### config.mk
export PLATFORM = ihp-sg13g2
export DESIGN_NAME = if_id_queue
export DESIGN_NICKNAME = d
export VERILOG_FILES = /design/src/rtl/ifq_pkg.sv /design/src/rtl/ifq_ptr.sv /design/src/rtl/if_id_queue.sv
export SDC_FILE = /design/constraint.sdc
export NUM_CORES = 1
export LEC_CHECK = 0
export BUFFER_PORTS_ARGS = -buffer_cell sg13g2_buf_2
export CORE_UTILIZATION = 42
export DETAILED_ROUTE_END_ITERATION = 10
export PLACE_DENSITY = 0.74
export SLEW_MARGIN = 10
export SYNTH_ARGS = -nofsm -noshare
export SYNTH_HDL_FRONTEND = slang
export SYNTH_SLANG_ARGS = --single-unit
### constraint.sdc
create_clock -name clk -period 1.93 [get_ports clk]
set_input_delay 0.0965 -clock clk [delete_from_list [all_inputs] [get_ports clk]]
set_output_delay 0.0965 -clock clk [all_outputs]
set_load 0.01 [all_outputs]
### src/rtl/ifq_pkg.sv
// ----------------------------------------------------------------------------
// ifq_pkg
// Shared types and constants for the IF/ID instruction queue.
//   ifq_entry_t        : one queue entry {pc, npc, ir}
//   IFQ_DEPTH_DEFAULT  : default number of queue entries
//   ifq_entry_zero     : all-zero entry, driven on the outputs when empty
// ----------------------------------------------------------------------------
package ifq_pkg;

    localparam int IFQ_DEPTH_DEFAULT = 4;

    typedef struct packed {
        logic [31:0] pc;
        logic [31:0] npc;
        logic [31:0] ir;
    } ifq_entry_t;

    function automatic ifq_entry_t ifq_entry_zero();
        ifq_entry_t e;
        e.pc  = 32'h0000_0000;
        e.npc = 32'h0000_0000;
        e.ir  = 32'h0000_0000;
        return e;
    endfunction

endpackage

### src/rtl/ifq_ptr.sv
// ----------------------------------------------------------------------------
// ifq_ptr
// Wrapping pointer of AW bits; wraps naturally modulo 2**AW.
// Ports:
//   clk  : clock
//   rst  : asynchronous active-low reset (pointer -> 0)
//   inc  : advance the pointer by one
//   clr  : return the pointer to 0 (wins over inc)
//   ptr  : current pointer value
// ----------------------------------------------------------------------------
module ifq_ptr #(
    parameter int AW = 2
) (
    input  logic          clk,
    input  logic          rst,
    input  logic          inc,
    input  logic          clr,
    output logic [AW-1:0] ptr
);

    logic [AW-1:0] ptr_r;

    // Pointer register: clear has priority over increment.
    always_ff @(posedge clk or negedge rst) begin
        if (!rst) begin
            ptr_r <= '0;
        end else if (clr) begin
            ptr_r <= '0;
        end else if (inc) begin
            ptr_r <= ptr_r + AW'(1);
        end else begin
            ptr_r <= ptr_r;
        end
    end

    assign ptr = ptr_r;

endmodule

### src/rtl/if_id_queue.sv
// ----------------------------------------------------------------------------
// if_id_queue
// In-order instruction queue decoupling fetch from decode. Holds up to DEPTH
// {PC, NPC, IR} entries and presents the oldest one to decode. ifq_full_out is
// the fetch stall; ex_take_branch_in flushes everything.
// Optional feature macro: IFQ_BYPASS_EN -- when the queue is empty, a fetched
// instruction is forwarded combinationally to decode (0-cycle latency) and is
// not stored at all if decode accepts it in the same cycle.
// Ports:
//   clk, rst (async active-low)
//   if_PC_in/if_NPC_in/if_IR_in/if_valid_inst_in : push side from fetch
//   ex_take_branch_in : flush
//   id_ready_in       : decode accepts the head entry
//   if_id_*_out       : head entry (zero when empty)
//   ifq_full_out      : queue full
//   ifq_count_out     : occupancy
// ----------------------------------------------------------------------------
module if_id_queue
    import ifq_pkg::*;
#(
    parameter int DEPTH = IFQ_DEPTH_DEFAULT
) (
    input  logic                       clk,
    input  logic                       rst,
    input  logic [31:0]                if_PC_in,
    input  logic [31:0]                if_NPC_in,
    input  logic [31:0]                if_IR_in,
    input  logic                       if_valid_inst_in,
    input  logic                       ex_take_branch_in,
    input  logic                       id_ready_in,
    output logic [31:0]                if_id_PC_out,
    output logic [31:0]                if_id_NPC_out,
    output logic [31:0]                if_id_IR_out,
    output logic                       if_id_valid_inst_out,
    output logic                       ifq_full_out,
    output logic [$clog2(DEPTH):0]     ifq_count_out
);

    localparam int AW = $clog2(DEPTH);
    localparam int CW = AW + 1;
    localparam logic [CW-1:0] FULL_CNT = CW'(DEPTH);

    ifq_entry_t        mem_r [DEPTH];
    logic [CW-1:0]     count_r;
    logic [AW-1:0]     head_s;
    logic [AW-1:0]     tail_s;
    logic              empty_s;
    logic              full_s;
    logic              valid_out_s;
    logic              pop_s;
    logic              push_s;
    logic              pop_q_s;
    logic              push_q_s;
    logic              bypass_s;
    ifq_entry_t        in_entry_s;
    ifq_entry_t        out_entry_s;

    assign empty_s  = (count_r == {CW{1'b0}});
    assign full_s   = (count_r == FULL_CNT);
    assign in_entry_s.pc  = if_PC_in;
    assign in_entry_s.npc = if_NPC_in;
    assign in_entry_s.ir  = if_IR_in;

`ifdef IFQ_BYPASS_EN
    // rst gates the bypass so every output reads 0 while reset is held.
    assign bypass_s = rst & empty_s & if_valid_inst_in & ~ex_take_branch_in;
`else
    assign bypass_s = 1'b0;
`endif

    // Handshake decode; a bypassed instruction accepted by decode never
    // touches the array, so the queue-side pop/push are masked for it.
    always_comb begin
        valid_out_s = ~empty_s | bypass_s;
        pop_s       = id_ready_in & valid_out_s;
        push_s      = if_valid_inst_in & (~full_s | pop_s);
        if (bypass_s) begin
            pop_q_s  = 1'b0;
            push_q_s = push_s & ~pop_s;
        end else begin
            pop_q_s  = pop_s;
            push_q_s = push_s;
        end
    end

    ifq_ptr #(.AW(AW)) u_head (
        .clk (clk),
        .rst (rst),
        .inc (pop_q_s),
        .clr (ex_take_branch_in),
        .ptr (head_s)
    );

    ifq_ptr #(.AW(AW)) u_tail (
        .clk (clk),
        .rst (rst),
        .inc (push_q_s),
        .clr (ex_take_branch_in),
        .ptr (tail_s)
    );

    // Occupancy counter: flush first, then +1/-1/hold.
    always_ff @(posedge clk or negedge rst) begin
        if (!rst) begin
            count_r <= '0;
        end else if (ex_take_branch_in) begin
            count_r <= '0;
        end else if (push_q_s && !pop_q_s) begin
            count_r <= count_r + CW'(1);
        end else if (pop_q_s && !push_q_s) begin
            count_r <= count_r - CW'(1);
        end else begin
            count_r <= count_r;
        end
    end

    // Entry storage; contents are not reset since they are hidden while empty.
    always_ff @(posedge clk) begin
        if (push_q_s && !ex_take_branch_in) begin
            mem_r[tail_s] <= in_entry_s;
        end
    end

    // Output mux: bypass, head entry, or zeros when empty.
    always_comb begin
        out_entry_s = ifq_entry_zero();
        if (bypass_s) begin
            out_entry_s = in_entry_s;
        end else if (!empty_s) begin
            out_entry_s = mem_r[head_s];
        end else begin
            out_entry_s = ifq_entry_zero();
        end
    end

    assign if_id_PC_out         = out_entry_s.pc;
    assign if_id_NPC_out        = out_entry_s.npc;
    assign if_id_IR_out         = out_entry_s.ir;
    assign if_id_valid_inst_out = valid_out_s;
    assign ifq_full_out         = full_s;
    assign ifq_count_out        = count_r;

endmodule

Word level (Yosys, flattened, before mapping) --
Memory sizes are Yosys's and may differ from the RTL's. Cells that the tools add are included.
Word-level totals: register bits after elaboration 7, memories kept 1, RAM bits 384, word-level logic and storage cells 34, bits of input ports 101, output and inout bits 101
Memory list:
- mem_r | words 4, bits a word 96, read ports 1, clocked after Yosys merged registers in 0, write ports 1, line if_id_queue.sv:43 | ifq_entry_t mem_r [DEPTH];
Operators by class: reductions and logical operators 10, $add $sub $neg 4, bitwise operators 5, multiplexer cells 10, equal/unequal tests 1
Operators with widths (number):
- 2-to-1 mux 96 bit | 1
- 2-to-1 mux 3 bit | 3
- 2-to-1 mux 2 bit | 4
- adder 2 x 1 -> 2 bit (second input constant) | 2
- nonzero test 2 bit | 2
- adder 3 x 1 -> 3 bit (second input constant) | 1
- == test 3 bit (second input constant) | 1
- logical AND 1 bit | 3
- zero test 1 bit | 3
- zero test 3 bit | 1
- nonzero test 3 bit | 1
- subtractor 3 x 1 -> 3 bit (second input constant) | 1
- AND 1 bit | 2
- 2-to-1 mux 1 bit | 2
- NOT 1 bit | 2
- bitwise OR 1 bit | 1

Longest topological paths before layout --
Gate-level depths: netlist of run 1.
word-level depth 10, mapped depth 9, depth with buffers taken out 4

Hierarchy --
Synthesis of run 1 repeated with hierarchy kept, for this count alone.
Unflattened totals: cell total of the unflattened synthesis 1098, area, all modules 32886.0 µm²
By module, submodules not included:
- if_id_queue | instances 1, seq. area each 18958.7 µm², cells an instance 1082, area an instance 32555.7 µm²
- ifq_ptr | instances 2, seq. area each 98.0 µm², cells an instance 8, area an instance 165.1 µm²

Worst setup path before layout of run 1 --
No wires, ideal clock.
path kind flip-flop to flip-flop, start point register count_r[2] (netlist: ifq_count_out[2]), end point memory mem_r[1][66] (netlist name), cell stages (with the launch flop) 10, buffers on the path 5, slack 0.701 ns, arrival 1.108 ns, library setup time 0.122 ns, clock period less this slack 1.229 ns, required time 1.808 ns, cell sequence dfrbpq_1 > buf_4 > nor2b_2 > a21o_1 > buf_4 > or4_1 > buf_4 > buf_16 > buf_8 > mux2_1
On the way: cells in the longest elaborated chain, start to end 8, elaborated cells between the ends (all ways) 10, classes of those cells eq/ne (1); mux (2); bitwise (5); reduce/logical (2)
Ends and longest elaborated chain:
- start: declaration | line if_id_queue.sv:44 | logic [CW-1:0] count_r;
- start signal: assignment | line if_id_queue.sv:109 | count_r <= count_r + CW'(1);
- start signal: assignment | line if_id_queue.sv:111 | count_r <= count_r - CW'(1);
- start signal: assignment | line if_id_queue.sv:113 | count_r <= count_r;
- zero test 3 bit | line if_id_queue.sv:58 | assign empty_s = (count_r == {CW{1'b0}});
- NOT 1 bit | line if_id_queue.sv:74 | valid_out_s = ~empty_s | bypass_s;
- AND 1 bit | line if_id_queue.sv:75 | pop_s = id_ready_in & valid_out_s;
- bitwise OR 1 bit * | line if_id_queue.sv:76 | push_s = if_valid_inst_in & (~full_s | pop_s);
- AND 1 bit * | line if_id_queue.sv:76
- logical AND 1 bit * | line if_id_queue.sv:119 | if (push_q_s && !ex_take_branch_in) begin
- 2-to-1 mux 1 bit * | line if_id_queue.sv:119
- 2-to-1 mux 1 bit (not written as such) * | line if_id_queue.sv:120 | mem_r[tail_s] <= in_entry_s;
- end: declaration | line if_id_queue.sv:43
Mark *: on every way between the ends. The rest lies on a longest branch, timed or not.

Worst setup path in the final report of run 1 --
start point register u_head.ptr_r[0] (netlist: u_head.ptr[0]), end point output port if_id_NPC_out[15]
On the way: cells in the longest elaborated chain, start to end 2
Ends and longest elaborated chain:
- start: declaration | line ifq_ptr.sv:21 | logic [AW-1:0] ptr_r;
- start signal: assignment | line ifq_ptr.sv:30 | ptr_r <= ptr_r + AW'(1);
- start signal: assignment | line ifq_ptr.sv:32 | ptr_r <= ptr_r;
- memory (4 x 96 bit)
- 2-to-1 mux 96 bit | line if_id_queue.sv:129 | end else if (!empty_s) begin
- end: declaration | line if_id_queue.sv:32 | output logic [31:0] if_id_NPC_out,
No other way between the ends.

==> results of run 1 <==
timing repair:
item,in CTS,in global routing
setup endpoints to repair,0,16
endpoints found under the hold margin,394,0
hold buffers,99,0
gates resized for setup,0,1
flip-flops by register name (all words and copies together), names as in the netlist:
register,flops
u_head.ptr,2
u_tail.ptr,2
mem_r,384
ifq_count_out,3
layer usage:
| metal | global-route usage | vias to the layer above | wire (um) |
|---|---|---|---|
| Metal4 | 0 | 0 | 424 |
| Metal1 | - | 5612 | - |
| Metal3 | 0.119 | 67 | 24600 |
| Metal2 | 0.191 | 4637 | 32200 |
| Metal5 | 0 | - | 0 |
final timing paths:
check	startpoint	to	cells past startpoint
max in group asynchronous	rst	ifq_count_out[0]	2
min in group asynchronous	rst	ifq_count_out[2]	2
min	ex_take_branch_in	u_tail.ptr[1]	4
max	u_head.ptr[0]	if_id_NPC_out[15]	5
max reg2reg	ifq_count_out[1]	mem_r[3][68]	7
min reg2reg	mem_r[3][59]	mem_r[3][59]	1
area by class of cell:
cell class / count / area, sq um
tie cells: 384 / 2790
fillers: 3752 / 34300
flip-flops and latches: 391 / 19200
inverters: 4 / 21.8
repair buffers: 422 / 4460
multi-input cells: 616 / 11900
clock inverters: 1 / 5.44
clock buffers: 65 / 2750
power breakdown:
group	internal (mW)	switching, mW
clock network	4.53	2.35
logic	2.12	1.06
registers	14.0	0.802
placed cells by master (no fill, tap or decap):
master,instances
buf_16,56
nand3_1,2
buf_8,12
nand2b_1,2
a22oi_1,1
nor2b_1,1
nand2_1,3
tiehi,384
buf_1,86
dfrbpq_1,391
or3_2,1
xor2_1,2
nor4_2,2
a221oi_1,2
a21o_1,1
nor2b_2,1
a21oi_1,2
o21ai_1,5
buf_2,229
xnor2_1,1
or4_1,2
buf_4,5
nor3_1,2
mux4_1,96
nor2_1,6
dlygate4sd3_1,99
mux2_1,385
inv_1,5
and2_1,98
or2_1,1
stage by stage:
stage / area [sq um] / hold slack (ns) / util
final: 41100 / 0.0421 / 0.545
after global placement: 36700 / 0.308 / 0.487
after floorplan: 35100 / 0.194 / -
after global routing: 41100 / 0.0277 / 0.545
after CTS: 41100 / 0.00591 / 0.545
after detailed placement: 36700 / 0.310 / 0.487
cell families (layout without fill, tap and decap cells):
family	Yosys count	after routing	synth area share
multiplexers	481	481	0.330
AND/OR/NAND/NOR	121	121	0.0348
buffers and inverters	87	492	0.0375
AO/OA/AOI/OAI	11	11	0.00359
flip-flops	391	391	0.593
other	1	384	0.000225
XOR/XNOR	3	3	0.00135
worst max-delay path, delay by kind of cell, from the launching register on:
family / cells / cell delay, ns
multiplexers: 1 / 0.35
flip-flops: 1 / 0.21
AND/OR/NAND/NOR: 1 / 0.10
buffers and inverters: 3 / 0.60
==> impl_metrics.tcl, run 1 <==
set metrics [dict create \
    setup_tns_ns 0 \
    post-place-ws_ns 0.410 \
    crit_fanout 8 \
    critPathKind "reg2out" \
    dpl.cell_count 1718 \
    maxSlewHeadroom 0.834 \
    cp_cell_sequence "buf_4 -> buf_1 -> mux4_1 -> and2_1 -> buf_2" \
    rrSetupSlack_ns 0.43 \
    drc 0 \
    ys_seq_area_frac 0.593 \
    area_growth_pct 27.3 \
    total_power_mw 24.9 \
    worstPathRequired_ns 1.83 \
    max_cap_viol_count 0 \
    die_x_um 312 \
    power_density_nw_per_um2 606 \
    setup_slack_ns 0.231 \
    n_antenna_cell 0 \
    min_period_ns 1.70 \
    drt-total-wl_um 57200 \
    tightest_slew_ns 0.416 \
    cts-htree-levels 3 \
    hpwl_um 42500 \
    ys_seq_elements 391 \
    cts_tree "built" \
    insertion_delay_ns 0.34 \
    ios 202 \
    synth.yosys.warnings 1 \
    drtIter0Drc 457 \
    cts.path.max_buffers 3 \
    maxClockFrequency_mhz 589 \
    status "complete, no violations" \
    globalplace.congestion 0.518 \
    setup_violations 0 \
    postCtsSetupBuffers 0 \
    grt_max_degree 9 \
    synth_area_sq_um 32300 \
    antenna_found_initial 0 \
    cts_root_buffer "buf_8" \
    nWellTaps 0 \
    grt_util_all_layers 0.0757 \
    initial_utilization 0.429 \
    nets 1978 \
    p_leak_nw 2480 \
    synth_area_per_cell_sq_um 29.5 \
    hold_viol 0 \
    detail_route.wl_per_cell_um 30.4 \
    synthTopCellsByArea "dfrbpq_1 59%, mux2_1 22%, mux4_1 11%" \
    port_buffers 201 \
    hold_path.class "in2reg" \
    cp.arrival_ns 1.60 \
    row_count 72 \
    drv_slew 0 \
    yosysTopAreaCell "dfrbpq_1" \
    ir_drop_mv 14.9 \
    drt_pass1_iterations 4 \
    end_kind "output port" \
    drv_fanout 0 \
    overflow 0 \
    finalCritPeriodShare 0.880 \
    via_count 10300 \
    grt_pass1_vias 11900 \
    slowest_delay_ns 0.36 \
    cp_slowest_cell "buf_1" \
    cts_inserted_buffers 58 \
    core_sq_um 75400 \
    vias_per_cell 5.48 \
    cts.sinks 391 \
    synth.distinct_cells 29 \
    dieArea_sq_um 97500 \
    drive_above_1_share 0.163 \
    synth.most_common_cell "dfrbpq_1" \
    antenna_left 0 \
    stdcell_count 1883 \
    syn_inst 1095 \
    cts.reportedPaths.clkPinSlew_ns 0.03 \
    die_h_um 312 \
    synth_top_area_frac 0.593 \
    synth-main-ff-cell "dfrbpq_1" \
    rsz0062_at_grt "false" \
    start_kind "register" \
    grt_first_pass_wirelength_um 87200 \
    finalClockSkew_ns 0.00818 \
    synth_common_cells "391 x dfrbpq_1, 385 x mux2_1, 98 x and2_1" \
]
No activity file was read; power rests on OpenSTA's default activity.
==> run 2, diff against run 1 <==
PLACE_DENSITY = not set   (was 0.74)
clock period = 1.6 ns   (was 1.93 ns; I/O delays follow)
==> run 2 against run 1 <==
  * Die area stayed put
  * Power is 21% higher
  * Worst hold slack better by 0.26 ns
  * Worst setup slack worse by 0.11 ns
  * Final cell count is 1.0% higher
  * Clock power is 21% higher
  * Global-route usage hardly changed
  * Non-clock buffer count is 19 higher
  * Sequential cell count stayed put
==> impl_metrics.tcl, run 2 (synthesis results as in run 1) <==
set metrics [dict create \
    maxSlewHeadroom 0.885 \
    grt_pass1_vias 11800 \
    layout_common_cells "391 x dfrbpq_1, 385 x mux2_1, 384 x tiehi" \
    drv_slew 0 \
    nWellTaps 0 \
    hold_viol 0 \
    stdcell_count 1902 \
    grt_first_pass_wirelength_um 87300 \
    dpl.cell_count 1736 \
    p_leak_nw 2450 \
    port_buffers 201 \
    end_kind "output port" \
    initial_utilization 0.429 \
    worstSetupEndpoint "if_id_IR_out[22]" \
    cts.reportedPaths.clkPinSlew_ns 0.03 \
    cts.sinks 391 \
    cts_tree "built" \
    drtIter0Drc 325 \
    finalCritPeriodShare 0.924 \
    maxClockFrequency_mhz 676 \
    crit_path_start "u_head.ptr[0]" \
    die_h_um 312 \
    vias_per_cell 5.44 \
    top_register "mem_r" \
    nets 1997 \
    power_density_nw_per_um2 724 \
    cts.path.max_buffers 3 \
    drt_pass1_iterations 4 \
    dieArea_sq_um 97500 \
    hpwl_um 42600 \
    crit_fanout 7 \
    final_common_cell "dfrbpq_1" \
    n_antenna_cell 0 \
    insertion_delay_ns 0.35 \
    hold_path.class "in2reg" \
    ir_drop_mv 15.2 \
    max_cap_viol_count 0 \
    rrSetupSlack_ns 0.15 \
    overflow 0 \
    largest_reg_flops 384 \
    drv_fanout 0 \
    min_period_ns 1.48 \
    drt-total-wl_um 57300 \
    worstPathRequired_ns 1.52 \
    globalplace.congestion 0.511 \
    cts-htree-levels 3 \
    finalClockSkew_ns 0.00450 \
    via_count 10300 \
    cts_root_buffer "buf_8" \
    fill_cells 3784 \
    critPathKind "reg2out" \
    postCtsSetupBuffers 0 \
    antenna_left 0 \
    rr_endpoint "mem_r[1][68]" \
    cp.arrival_ns 1.40 \
    area_growth_pct 28.7 \
    tightest_slew_ns 0.288 \
    grt_util_all_layers 0.0761 \
    drive_above_1_share 0.180 \
    reg2reg_from "ifq_count_out[2]" \
    die_x_um 312 \
    rr_worst_depth 6 \
    detail_route.wl_per_cell_um 30.1 \
    drc 0 \
    setup_tns_ns 0 \
    ios 202 \
    grt_max_degree 9 \
    cts_inserted_buffers 58 \
    cp_cell_sequence "buf_8 -> buf_1 -> mux4_1 -> and2_1 -> buf_2" \
    core_sq_um 75400 \
    start_kind "register" \
    setup_violations 0 \
    rsz0062_at_grt "false" \
    cp_slowest_cell "mux4_1" \
    status "complete, no violations" \
    antenna_found_initial 0 \
    slowest_delay_ns 0.31 \
    total_power_mw 30.1 \
    row_count 72 \
]
run 2: cell types whose count changed in the layout (fill, tap and decap cells not counted):
| cell | before | now |
|---|---|---|
| buf_2 | 229 | 246 |
| buf_8 | 12 | 27 |
| buf_4 | 5 | 11 |
| or3_2 | 1 | 0 |
| or3_1 | 0 | 1 |
| buf_1 | 86 | 66 |
| dlygate4sd3_1 | 99 | 100 |
run 2: stage by stage:
step / hold slack, ns / utilization / cell area [sq um] / setup WS [ns]
6_report: 0.301 / 0.552 / 41600 / 0.121
5_1_grt: 0.264 / 0.552 / 41600 / 0.00249
4_1_cts: 0.271 / 0.551 / 41500 / 0.00384
3_5_place_dp: 0.255 / 0.492 / 37100 / 0.134
3_3_place_gp: 0.259 / 0.492 / 37100 / 0.128
2_1_floorplan: 0.177 / - / 35100 / 0.371
run 2: worst max-delay path, delay by kind of cell (launching register included):
| kind | cells | cell delay, ns |
|---|---|---|
| flip-flops | 1 | 0.22 |
| AND/OR/NAND/NOR | 1 | 0.09 |
| buffers and inverters | 3 | 0.44 |
| multiplexers | 1 | 0.31 |
run 2: timing repair:
item / 4_1_cts / 5_1_grt
hold buffers: 100 / 0
endpoints found under the setup margin: 42 / 50
endpoints found under the hold margin: 397 / 0
gates resized for setup: 8 / 19
run 2: area by class of cell:
type,count,area (sq um),share of cell area
clock buffer,65,2750,0.0662
clock inverter,1,5.44,0.000131
inverter,4,21.8,0.000524
multi-input combinational,616,11900,0.287
sequential,391,19200,0.461
tie,384,2790,0.0670
timing repair buffer,441,4930,0.119
run 2: report_power, final:
group,internal [mW],switching [mW]
clock network,5.46,2.87
logic,2.62,1.27
registers,16.9,0.936
total,25.0,5.07
run 2: worst min-delay path by stage:
stage / start / to / slack [ns] / depth (start not counted)
2_1_floorplan: rst / ifq_count_out[0] / 0.18 / 0
3_3_place_gp: ex_take_branch_in / u_tail.ptr[0] / 0.26 / 2
3_5_place_dp: ex_take_branch_in / u_tail.ptr[0] / 0.26 / 2
4_1_cts: if_IR_in[23] / mem_r[2][23] / 0.27 / 3
5_1_grt: ex_take_branch_in / u_tail.ptr[0] / 0.26 / 3
6_report: ex_take_branch_in / u_tail.ptr[0] / 0.30 / 3
run 2: routing by layer:
layer / routed length, um / track usage / share of wire
Metal5: 0 / 0 / 0
Metal4: 168 / 0 / 0.0029
Metal3: 26300 / 0.127 / 0.46
Metal2: 30900 / 0.183 / 0.54
